<file path="config.mk">
export PLATFORM = ihp-sg13g2
export DESIGN_NAME = hex_display_scanner
export DESIGN_NICKNAME = d
export VERILOG_FILES = /design/src/rtl/hex_display_scanner.sv
export SDC_FILE = /design/constraint.sdc
export NUM_CORES = 1
export LEC_CHECK = 0
export BUFFER_PORTS_ARGS = -buffer_cell sg13g2_buf_2
export CORE_MARGIN = 17
export CORE_UTILIZATION = 53
export CTS_CLUSTER_DIAMETER = 100
export CTS_CLUSTER_SIZE = 6
export DETAILED_ROUTE_END_ITERATION = 8
export PLACE_DENSITY_LB_ADDON = 0.3
export REMOVE_ABC_BUFFERS = 1
export SLEW_MARGIN = 10
export SYNTH_ARGS = -nofsm -noshare
export SYNTH_HDL_FRONTEND = slang
export SYNTH_SLANG_ARGS = --single-unit
export TNS_END_PERCENT = 10
</file>
<file path="constraint.sdc">
create_clock -name clk -period 1.65 [get_ports clk]
set_input_delay 0 -clock clk [delete_from_list [all_inputs] [get_ports clk]]
set_output_delay 0 -clock clk [all_outputs]
set_load 0.03 [all_outputs]
</file>
<file path="src/rtl/hex_display_scanner.sv">
`default_nettype none
// ============================================================================
// Module      : hex_display_scanner
// Description : Scans a 32-bit value onto an 8-digit common-anode 7-segment
//               display with a frame-aligned shadow copy and a halt blinker.
// Revision    : 1.0 - initial release
// ============================================================================
module hex_display_scanner #(
  parameter logic [15:0] CLK_DIV      = 16'd50000,
  parameter logic [7:0]  BLINK_FRAMES = 8'd64
) (
  input  logic        clk,
  input  logic        reset,
  input  logic [31:0] Hex,
  input  logic        Update,
  input  logic        Halt,
  output logic [7:0]  an,
  output logic [6:0]  seg,
  output logic        dp
);

  typedef enum logic [0:0] {
    ST_SHOW  = 1'b0,
    ST_BLANK = 1'b1
  } blink_state_t;

  localparam logic [15:0] c_div_last   = CLK_DIV - 16'd1;
  localparam logic [7:0]  c_blink_last = BLINK_FRAMES - 8'd1;
  localparam logic [7:0]  c_an_dark    = 8'hFF;
  localparam logic [6:0]  c_seg_dark   = 7'h7F;

  logic [15:0]  r_div_cnt;
  logic [2:0]   r_digit_idx;
  logic         r_pend;
  logic [31:0]  r_pend_val;
  logic [31:0]  r_shadow;
  logic [7:0]   r_blink_cnt;
  blink_state_t r_state;
  logic [7:0]   r_an;
  logic [6:0]   r_seg;
  logic         r_dp;

  logic         w_tick;
  logic         w_frame_end;
  logic [3:0]   w_nib;
  blink_state_t w_state_nxt;
  logic [7:0]   w_blink_nxt;
  logic [7:0]   w_an_nxt;
  logic [6:0]   w_seg_nxt;
  logic         w_dp_nxt;

  function automatic logic [6:0] f_font(input logic [3:0] nib);
    logic [6:0] s;
    s = c_seg_dark;
    case (nib)
      4'h0: s = 7'h40;
      4'h1: s = 7'h79;
      4'h2: s = 7'h24;
      4'h3: s = 7'h30;
      4'h4: s = 7'h19;
      4'h5: s = 7'h12;
      4'h6: s = 7'h02;
      4'h7: s = 7'h78;
      4'h8: s = 7'h00;
      4'h9: s = 7'h10;
      4'hA: s = 7'h08;
      4'hB: s = 7'h03;
      4'hC: s = 7'h46;
      4'hD: s = 7'h21;
      4'hE: s = 7'h06;
      4'hF: s = 7'h0E;
    endcase
    return s;
  endfunction

  assign w_tick      = (r_div_cnt == c_div_last);
  assign w_frame_end = w_tick && (r_digit_idx == 3'd7);
  assign w_nib       = r_shadow[{r_digit_idx, 2'b00} +: 4];

  // Slot divider and digit scan.
  always_ff @(posedge clk or negedge reset) begin
    if (!reset) begin
      r_div_cnt   <= '0;
      r_digit_idx <= '0;
    end else begin
      r_div_cnt <= w_tick ? 16'd0 : r_div_cnt + 16'd1;
      if (w_tick) r_digit_idx <= r_digit_idx + 3'd1;
    end
  end

  // The shadow only moves at frame_end so a frame is never torn; an Update
  // landing on frame_end bypasses the pending slot entirely.
  always_ff @(posedge clk or negedge reset) begin
    if (!reset) begin
      r_pend     <= 1'b0;
      r_pend_val <= '0;
      r_shadow   <= '0;
    end else if (w_frame_end) begin
      r_shadow <= Update ? Hex : (r_pend ? r_pend_val : r_shadow);
      r_pend   <= 1'b0;
    end else if (Update) begin
      r_pend_val <= Hex;
      r_pend     <= 1'b1;
    end
  end

  always_ff @(posedge clk or negedge reset) begin
    if (!reset) begin
      r_state     <= ST_SHOW;
      r_blink_cnt <= '0;
    end else begin
      r_state     <= w_state_nxt;
      r_blink_cnt <= w_blink_nxt;
    end
  end

  always_comb begin
    w_state_nxt = r_state;
    w_blink_nxt = r_blink_cnt;
    if (!Halt) begin
      w_state_nxt = ST_SHOW;
      w_blink_nxt = '0;
    end else if (w_frame_end) begin
      if (r_blink_cnt == c_blink_last) begin
        w_state_nxt = (r_state == ST_SHOW) ? ST_BLANK : ST_SHOW;
        w_blink_nxt = '0;
      end else begin
        w_blink_nxt = r_blink_cnt + 8'd1;
      end
    end
  end

  always_comb begin
    w_an_nxt  = c_an_dark;
    w_seg_nxt = c_seg_dark;
    w_dp_nxt  = 1'b1;
    if (r_state == ST_SHOW) begin
      w_an_nxt  = ~(8'b1 << r_digit_idx);
      w_seg_nxt = f_font(w_nib);
      w_dp_nxt  = !(Halt && (r_digit_idx == 3'd0));
    end
  end

  // Registered drive keeps the pad outputs glitch-free.
  always_ff @(posedge clk or negedge reset) begin
    if (!reset) begin
      r_an  <= c_an_dark;
      r_seg <= c_seg_dark;
      r_dp  <= 1'b1;
    end else begin
      r_an  <= w_an_nxt;
      r_seg <= w_seg_nxt;
      r_dp  <= w_dp_nxt;
    end
  end

  assign an  = r_an;
  assign seg = r_seg;
  assign dp  = r_dp;

endmodule
`default_nettype wire

</file>
# After elaboration in Yosys (flattened, before gate mapping)
# Memories as Yosys holds them, arrays and structs flattened.
# Cells that the tools add are included.
[op_classes] n_bitwise=2 n_lt_le_gt_ge=0 shifts=2 div_mod_pow=0 mul=0 eq_ne=5 n_reduce_logical=9 addsub=3 n_mux=15
[op_table] op="32-bit 2-to-1 mux" n=2
[op_table] op="8-bit 2-to-1 mux" n=4
[op_table] op="32-bit by 6-bit indexed part select with 4-bit output" n=1
[op_table] op="16-bit by 1-bit adder with 16-bit output, second input constant" n=1
[op_table] op="16-bit equality test, second input constant" n=1
[op_table] op="16-bit 2-to-1 mux" n=1
[op_table] op="8-bit by 1-bit adder with 8-bit output, second input constant" n=1
[op_table] op="8-bit by 6-bit equality test with 1-bit output, second input constant" n=1
[op_table] op="8-bit inverter" n=1
[op_table] op="1-bit by 3-bit << shifter with 8-bit output, first input constant" n=1
[op_table] op="1-bit 2-to-1 mux" n=7
[op_table] op="7-bit 2-to-1 mux" n=1
[op_table] op="2-bit AND reduction" n=3
[op_table] op="2-bit by 1-bit inequality test with 1-bit output, second input constant" n=2
[op_table] op="2-bit nonzero test" n=2
[op_table] op="3-bit by 1-bit adder with 3-bit output, second input constant" n=1
[op_table] op="3-bit equality test, second input constant" n=1
[op_table] op="3-bit zero test" n=1
[op_table] op="1-bit logical AND" n=2
[op_table] op="1-bit zero test" n=1
[op_table] op="1-bit inverter" n=1
[totals] inputBits=36 ram_bits=0 out_inout_bits=16 reg_bits=109 latch_bits=0 word_cells=47 n_memories=1 mem_bits_ro=112
[memory_table] memory="(name not given)" words=16 width=7 rd=1 rd_clocked_by_memory_dff=0 wr=0 line="55" source="case (nib)"

# Logic depth before layout (Yosys ltp)
# Gate-level depths: netlist of the first run.
[logic_depth] depth_word=4 depth_mapped=9 ltp_nobuf=6

# Worst setup path before layout of the first run
# Ideal clock, no wire load.
[synth_path] path_type="reg2reg" startpoint="register r_digit_idx[1]" endpoint="register r_seg[5] (netlist: seg[5])" arrival_time_ps=1234 setup_ps=138 path_buffers=2 slack_ps=278 stages_incl_launch_ff=8 period_less_slack_ps=1372 t_required_ps=1512 cell_sequence="dfrbpq_1 -> buf_4 -> buf_2 -> mux4_1 -> a21oi_2 -> nand3_1 -> a21o_1 -> a221oi_1"
[synth_via] elab_chain_len=3
[synth_rtl] item="from (decl)" line="33" source="logic [2:0] r_digit_idx;"
[synth_rtl] item="from (signal assigned)" line="87" source="if (w_tick) r_digit_idx <= r_digit_idx + 3'd1;"
[synth_rtl] item="32-bit by 6-bit indexed part select with 4-bit output" line="78" source="assign w_nib = r_shadow[{r_digit_idx, 2'b00} +: 4];"
[synth_rtl] item="memory read 16 x 7 bit"
[synth_rtl] item="7-bit 2-to-1 mux" line="137" source="if (r_state == ST_SHOW) begin"
[synth_rtl] item="to (signal assigned)" line="148" source="r_seg <= c_seg_dark;"
[synth_rtl] item="to (signal assigned)" line="152" source="r_seg <= w_seg_nxt;"
[synth_rtl] item="to (decl)" line="40" source="logic [6:0] r_seg;"
# Every way passes these cells.
# A chain may end at the register's enable or synchronous reset.

# Final worst setup path of the first run
[layout_path] startpoint="register r_digit_idx[1]" endpoint="register r_seg[3] (netlist: seg[3])"
# Same word-level chain as after synthesis.

==> out/results.ini, run 1 <==
[sta]
tightestPinTransition_ns = 0.298
hold_violations = 0
finalMaxSlewViolations = 0
slew_headroom_pct = 88.1
fin_ws_ns = 0.119
setup_violations = 0
fin_skew_ns = 0.00663
fanout_violations = 1
tns_ns = 0
min_period_ns = 1.53
fmax_ghz = 0.653
timing.final.crit_share_pct = 92.8

[clock_network]
cts_buffers = 17
clk_latency_ns = 0.33
clkTransAtPathRegs_ns = 0.04
cts.sinks = 109
ctsRootBufferMaster = buf_4
cts_max_level = 4
tritoncts = built
clockBufferDepth = 2

[placement]
place_congestion = 0.486
placedCellCount = 540
pre_cts_slack_ns = 0.0981
port_buffers = 51
hpwl_microns = 11700

[synth]
synth_top_cell_by_area = dfrbpq_1
synth_seq_area_share_pct = 57.4
synth_top_flop_cell = dfrbpq_1
synth_most_common_cell = dfrbpq_1
avgSynthCellArea_sq_um = 20.0
synth_warnings = 1
synthDistinctLibCells = 34
syn_area_sq_um = 9300
ys_top_cells_by_count = dfrbpq_1 (109), a22oi_1 (64), mux2_1 (40)
netlist_instances = 464
synth_top_area_share_pct = 57.4
ys_seq_elements = 109
ys_top_cells_by_area = dfrbpq_1 (57%), mux2_1 (7.8%), a22oi_1 (7.5%)

[grt]
gr-total-overflow = 0
antenna_found_initial = 0
grt_pass1_vias = 4015
grt_max_degree = 17
grt_usage_pct = 7.86
grt_pass1_wl_microns = 25800

[route]
initialDrtViolationCount = 214
wl_per_cell_microns = 26.3
metal2Wirelength_microns = 8210
wl_metal4_microns = 449
metal3_length_microns = 7090
vias_per_cell = 6.55
drt_first_pass_iters = 4
route.detailed.drc = 0
antenna_left = 0
vias = 3927
wl_microns = 15800
maxUsedRoutingLayer = Metal5

[final_layout]
n_antenna_cell = 0
post-route-util_pct = 64.7
drive_gt1_share_pct = 15.5
ff_latch_area_sq_um = 5340
finalNonFillerCells = 600
multi_input_area_sq_um = 3530
nNetsFinal = 635
area_growth_pct = 18.0
fillCellCount = 809

[critical_path]
arrival_ns = 1.74
slowest_stage = a221oi_1
path_buf_inv = 1
path_class = reg -> reg
path_delay_family = compound AO/OA/AOI/OAI gates
cp_data_required_time_ns = 1.86
path_cells = buf_4 -> nand2b_1 -> nand3_1 -> a21o_1 -> a221oi_1 -> mux4_1 -> nor2_1
path_max_fanout = 8
critPathLaunchType = flip-flop
end_kind = flip-flop
max_stage_delay_ns = 0.29

[floorplan]
num_io_pins = 52
taps = 0
dieHeight_microns = 166
die_w_microns = 166
start_util_pct = 54.8
dieArea_sq_um = 27700
core_sq_um = 17000
rows = 34

[status]
violations = max-fanout violations
outcome = complete, but fails checks

[power_and_ir_drop]
power_density_nw_per_um2 = 491
p_total_uw = 5390
peakVddDrop_v = 0.0107
leakagePower_uw = 0.451

[job]
maxCapViolCount = 0

[worst_hold_path]
hp-class = in -> reg

==> worst register-to-register path, stage delays in order (launching register included) <==
cell	delay (ns)
dfrbpq_1	0.25
buf_4	0.18
nand2b_1	0.09
nand3_1	0.14
a21o_1	0.18
a221oi_1	0.29
mux4_1	0.25
nor2_1	0.03
==> registers in the layout, indices dropped and copies added (netlist names), 3 cells and up <==
signal / count
r_div_cnt: 16
r_shadow: 32
r_blink_cnt: 8
r_digit_idx: 3
an: 8
seg: 7
r_pend_val: 32
==> timing repair <==
action	4_1_cts	5_1_grt
hold endpoints to repair	76	0
setup buffers	0	5
hold buffers	35	0
gates resized for setup	0	2
endpoints found under the setup margin	0	14
==> where the power goes <==
group	switching (uW)	internal [uW]
registers	64.6	3630
logic	167	195
clock network	596	737
==> cell type report <==
type	instances	area share [%]
sequential	109	48.6
clock inverter	3	0.149
multi-input combinational	295	32.1
timing repair buffer	147	14.0
inverter	29	1.45
clock buffer	17	3.57
==> cell families after synthesis <==
group / share of synthesized area (%)
compound gates: 14.1
xor+xnor: 3.90
buf+inv: 4.68
flops: 57.4
mux: 9.85
simple gates: 10.0
==> worst paths after layout <==
path / start / endpoint / slack [ns] / cells past startpoint
worst max-delay path: r_digit_idx[1] / seg[3] / 0.12 / 7
worst min-delay path: Halt / r_blink_cnt[0] / 0.23 / 3
worst max register to register: r_digit_idx[1] / seg[3] / 0.12 / 7
worst min register to register: r_div_cnt[2] / r_div_cnt[2] / 0.30 / 1
max in group asynchronous: reset / r_blink_cnt[4] / 0.90 / 4
min in group asynchronous: reset / r_pend_val[28] / 0.29 / 2
==> metrics by stage <==
stage	cell area, sq um	hold WS [ns]
floorplan	9020	0.0813
global placement	9950	0.185
detailed placement	9950	0.184
CTS	10900	0.214
global route	11000	0.202
finish	11000	0.230
==> placed cells by master (no fill, tap or decap) <==
cell / netlist / final
dlygate4sd3_1: 0 / 35
buf_8: 1 / 18
nand2_1: 12 / 12
nor3_1: 7 / 7
inv_2: 1 / 1
buf_2: 11 / 61
a22oi_1: 64 / 64
o21ai_1: 38 / 38
nand3b_1: 2 / 2
or3_2: 0 / 1
buf_4: 2 / 3
a21o_1: 6 / 6
a221oi_1: 7 / 7
a21oi_1: 4 / 4
mux2_1: 40 / 40
inv_1: 28 / 31
xor2_1: 9 / 9
mux4_1: 5 / 5
or2_1: 5 / 5
nand2b_1: 8 / 8
buf_1: 17 / 47
a21oi_2: 4 / 4
nor2_2: 3 / 3
nand4_1: 7 / 7
and2_1: 11 / 11
nand3_1: 11 / 11
xnor2_1: 16 / 16
and4_1: 2 / 2
nor2_1: 23 / 23
nor2b_1: 2 / 2
nor4_1: 3 / 3
dfrbpq_1: 109 / 109
or3_1: 3 / 2
and3_1: 1 / 1
nor4_2: 1 / 1
nand2_2: 1 / 1
==> routing by layer <==
metal | track usage, % | vias up
Metal4 | 0.181 | 4
Metal1 | - | 2032
Metal3 | 12.2 | 100
Metal2 | 20.0 | 1791
Metal5 | 0 | -
No activity file was read; power rests on OpenSTA's default activity.
==> run 2, diff against run 1 <==
- MAX_ROUTING_LAYER: not set -> Metal4
- TNS_END_PERCENT: 10 -> not set
==> out/results.ini, run 2 (synthesis gave the netlist of run 1 again) <==
[critical_path]
path_buf_inv = 2
max_stage_delay_ns = 0.27
path_cells = and4_1 -> nand3_1 -> or3_2 -> nor2_2 -> buf_1 -> buf_1 -> a22oi_1 -> o21ai_1
r2r-end = r_shadow[2]
cp_common_cell = buf_1
worstRegToRegCells = 8
path_delay_family = simple AND/OR/NAND/NOR gates
r2r_start = r_div_cnt[0]
critPathLaunchType = flip-flop
path_class = reg -> reg
r2r_setup_slack_ns = 0.11
end_kind = flip-flop
arrival_ns = 1.74
slowest_stage = or3_2
cp_data_required_time_ns = 1.85
path_max_fanout = 7

[job]
maxCapViolCount = 0

[placement]
port_buffers = 51
hpwl_microns = 11700
place_congestion = 0.600
placedCellCount = 540

[sta]
setup_violations = 0
fanout_violations = 1
fmax_ghz = 0.650
tns_ns = 0
finalMaxSlewViolations = 0
slew_headroom_pct = 88.7
tightestPinTransition_ns = 0.282
min_period_ns = 1.54
fin_skew_ns = 0.00561
hold_slack_ns = 0.230
timing.final.crit_share_pct = 93.3
hold_violations = 0

[status]
violations = max-fanout violations
outcome = complete, but fails checks

[floorplan]
dieArea_sq_um = 27700
die_w_microns = 166
taps = 0
num_io_pins = 52
dieHeight_microns = 166
rows = 34
start_util_pct = 54.8
core_sq_um = 17000

[route]
antenna_left = 0
drt_first_pass_iters = 4
vias = 3932
wl_microns = 15800
initialDrtViolationCount = 266
route.detailed.drc = 0
vias_per_cell = 6.55
wl_per_cell_microns = 26.3

[worst_hold_path]
hold_end = r_blink_cnt[0]
hp-start = Halt
worstHoldPathCells = 3
hp-class = in -> reg

[final_layout]
reg_top3 = r_pend_val x32, r_shadow x32, r_div_cnt x16
finalNonFillerCells = 600
drive_gt1_share_pct = 15.5
nNetsFinal = 635
n_antenna_cell = 0
area_growth_pct = 18.0
final_cell_mix = dfrbpq_1 (109), a22oi_1 (64), buf_2 (62)
post-route-util_pct = 64.7
final_common_cell = dfrbpq_1
fillCellCount = 810

[grt]
gr-total-overflow = 0
grt_pass1_vias = 4021
antenna_found_initial = 0
grt_usage_pct = 11.0
grt_max_degree = 17
grt_pass1_wl_microns = 25800

[power_and_ir_drop]
peakVddDrop_v = 0.0107
power_density_nw_per_um2 = 491
leakagePower_uw = 0.452

[clock_network]
clockBufferDepth = 2
clk_latency_ns = 0.33
cts_max_level = 4
tritoncts = built
cts_buffers = 17
cts.sinks = 109
ctsRootBufferMaster = buf_4
clkTransAtPathRegs_ns = 0.04

-- run 2: cell type report --
cell class              instances  area [sq um]  area share (%)
flip-flops and latches        109          5340            48.7
clock inverters                 3          16.3           0.149
multi-input cells             295          3530            32.1
clock buffers                  17           392            3.57
repair buffers                147          1540            14.0
inverters                      29           160            1.46
-- run 2: worst reg2reg max path, stage delays in order (launching register included) --
cell	delay (ns)
dfrbpq_1	0.23
and4_1	0.20
nand3_1	0.15
or3_2	0.27
nor2_2	0.17
buf_1	0.12
buf_1	0.10
a22oi_1	0.08
o21ai_1	0.10
-- run 2: metal layers --
layer,GRT usage [%],vias to the layer above,wire [microns]
Metal4,0.181,0,632
Metal1,-,2031,-
Metal2,20.3,1779,8030
Metal5,-,-,0
Metal3,12.1,122,7110
-- run 2: power breakdown --
part | internal, uW | switching [uW] | total [uW]
Sequential | 3630 | 64.7 | 3700
Clock | 737 | 594 | 1330
Combinational | 195 | 166 | 361
Total | 4570 | 825 | 5390
-- run 2: worst max path at each step --
stage                    from      endpoint  depth (start not counted)
4_1_cts          r_div_cnt[1]  r_shadow[22]                          7
3_5_place_dp     r_div_cnt[0]  r_shadow[10]                          7
3_3_place_gp     r_div_cnt[0]  r_shadow[22]                          7
5_1_grt          r_div_cnt[0]   r_shadow[7]                          8
6_report         r_div_cnt[0]   r_shadow[2]                          8
2_1_floorplan  r_digit_idx[1]   r_shadow[0]                          5
-- run 2: through the flow --
stage | area [sq um] | power (uW) | setup WS [ns]
CTS | 10900 | 5420 | 0.104
finish | 11000 | 5390 | 0.110
floorplan | 9020 | 3880 | -0.251
global route | 11000 | 5560 | -0.0211
global placement | 9950 | 4030 | 0.144
detailed placement | 9950 | 4040 | 0.0981
-- run 2: repair_timing --
action                     CTS  global route
hold endpoints to repair    76             0
gates resized for setup      0             1
setup endpoints to repair    0            15
setup buffers                0             5
hold buffers                35             0
==> run 3, diff against run 2 <==
- clock period: 1.65 -> 1.4 ns (I/O delays scaled with it)
==> out/results.ini, run 3 (synthesis gave the netlist of run 1 again) <==
[sta]
finalMaxSlewViolations = 0
setup_violations = 0
hold_violations = 0
min_period_ns = 1.37
rsz0062_at_grt = yes
fin_skew_ns = 0.00967
hold_slack_ns = 0.0374
tightestPinTransition_ns = 0.246
slew_headroom_pct = 90.2
timing.final.crit_share_pct = 98.0
fanout_violations = 1
fmax_ghz = 0.729

[placement]
port_buffers = 51
placed_area_sq_um = 10300
place_congestion = 0.599
placedCellCount = 566
hpwl_microns = 11900

[floorplan]
start_util_pct = 54.8
num_io_pins = 52
rows = 34
dieHeight_microns = 166
dieArea_sq_um = 27700
taps = 0
core_sq_um = 17000
die_w_microns = 166

[grt]
gr-total-overflow = 0
antenna_found_initial = 0
grt_pass1_wl_microns = 26500
grt_pass1_vias = 4269
grt_max_degree = 17
grt_usage_pct = 11.2

[route]
wl_metal4_microns = 574
initialDrtViolationCount = 345
drt_first_pass_iters = 4
antenna_left = 0
metal2Wirelength_microns = 8520
wl_microns = 16200
route.detailed.drc = 0
vias = 4144
wl_per_cell_microns = 25.3
vias_per_cell = 6.48
metal3_length_microns = 7120

[worst_hold_path]
worstHoldPathCells = 3
hp-start = Update
hp-class = in -> reg

[power_and_ir_drop]
leakagePower_uw = 0.434
peakVddDrop_v = 0.00538
power_density_nw_per_um2 = 556
combinationalPowerShare_pct = 6.9
p_int_uw = 5390
swShare_pct = 15.6
p_clk_share_pct = 24.9
seqPwrFrac_pct = 68.2
p_switching_uw = 994

[final_layout]
reg_top3 = r_pend_val x32, r_shadow x32, r_div_cnt x16
final_cell_mix = dfrbpq_1 (104), buf_1 (76), a22oi_1 (64)
drive_gt1_share_pct = 17.7
n_antenna_cell = 0
finalNonFillerCells = 640
stdcell_area_sq_um = 11500
final_common_cell = dfrbpq_1
nNetsFinal = 675
area_growth_pct = 23.6

[clock_network]
clockBufferDepth = 2
cts.sinks = 109
cts_buffers = 17
clkTransAtPathRegs_ns = 0.04
cts_max_level = 4
tritoncts = built
clk_latency_ns = 0.34
ctsRootBufferMaster = buf_4

[critical_path]
r2r_start = r_digit_idx[1]
startpoint = r_digit_idx[1]
cp_data_required_time_ns = 1.62
slowest_stage = a221oi_1
path_depth = 7
path_class = reg -> reg
worstRegToRegCells = 7
path_cells = buf_8 -> mux2_1 -> mux2_1 -> or2_1 -> a221oi_1 -> mux4_1 -> nor2_1
max_stage_delay_ns = 0.23
end_kind = flip-flop
path_buf_inv = 1
path_delay_family = multiplexers
path_max_fanout = 8
critPathLaunchType = flip-flop
arrival_ns = 1.59
cp_common_cell = mux2_1

[status]
outcome = complete, but fails checks
violations = max-fanout violations

[job]
maxCapViolCount = 0

==> run 3: area by class of cell <==
| class | count | area, sq um |
|---|---|---|
| Fill cell | 750 | 5470 |
| Sequential cell | 109 | 5350 |
| Multi-Input combinational cell | 295 | 3540 |
| Timing Repair Buffer | 187 | 2040 |
| Clock buffer | 17 | 392 |
| Inverter | 29 | 160 |
| Clock inverter | 3 | 16.3 |
==> run 3: worst register-to-register path, delay by kind of cell (launching register included) <==
kind / cells / stage delay, ns
AO/OA/AOI/OAI: 1 / 0.23
AND/OR/NAND/NOR: 2 / 0.19
multiplexers: 3 / 0.52
buffers and inverters: 1 / 0.10
flip-flops: 1 / 0.22
==> run 3: per-layer routing <==
| layer | vias to the layer above | part of all wire (%) | GRT usage (%) |
|---|---|---|---|
| Metal5 | - | 0 | - |
| Metal4 | 0 | 3.5 | 0 |
| Metal3 | 129 | 44 | 12.4 |
| Metal2 | 1897 | 53 | 20.8 |
| Metal1 | 2118 | - | - |
==> run 3: worst paths after layout <==
| kind | slack (ns) | to |
|---|---|---|
| max reg2reg | 0.03 | seg[3] |
| min | 0.04 | r_shadow[25] |
| min reg2reg | 0.31 | r_div_cnt[10] |
| max in group asynchronous | 0.63 | an[1] |
| max | 0.03 | seg[3] |
| min in group asynchronous | 0.27 | r_pend_val[16] |
==> run 3: what timing repair did <==
item                                   4_1_cts  5_1_grt
resized for setup                            6       16
hold buffers                                34        0
endpoints found under the hold margin       75        0
setup buffers                                5       15
pin swaps                                    4       30
setup endpoints to repair                   22       75
==> run 3: metrics by stage <==
stage / total power, uW / worst slack (ns) / TNS, ns / util (%)
after floorplan: 4570 / -0.501 / -31.34 / -
after global placement: 4760 / -0.0138 / -0.0138 / 60.4
after detailed placement: 4770 / -0.0357 / -0.0901 / 60.4
after CTS: 6410 / 0.00299 / 0 / 66.6
after global routing: 6580 / -0.0688 / -2.21 / 67.8
final: 6390 / 0.0276 / 0 / 67.8
==> run 3: power by group through the flow <==
stage	logic (uW)	clock network, uW	registers (uW)
after floorplan	204	0	4370
after global placement	365	0	4390
after detailed placement	375	0	4390
after CTS	436	1620	4350
after global routing	484	1740	4370
final	443	1590	4350
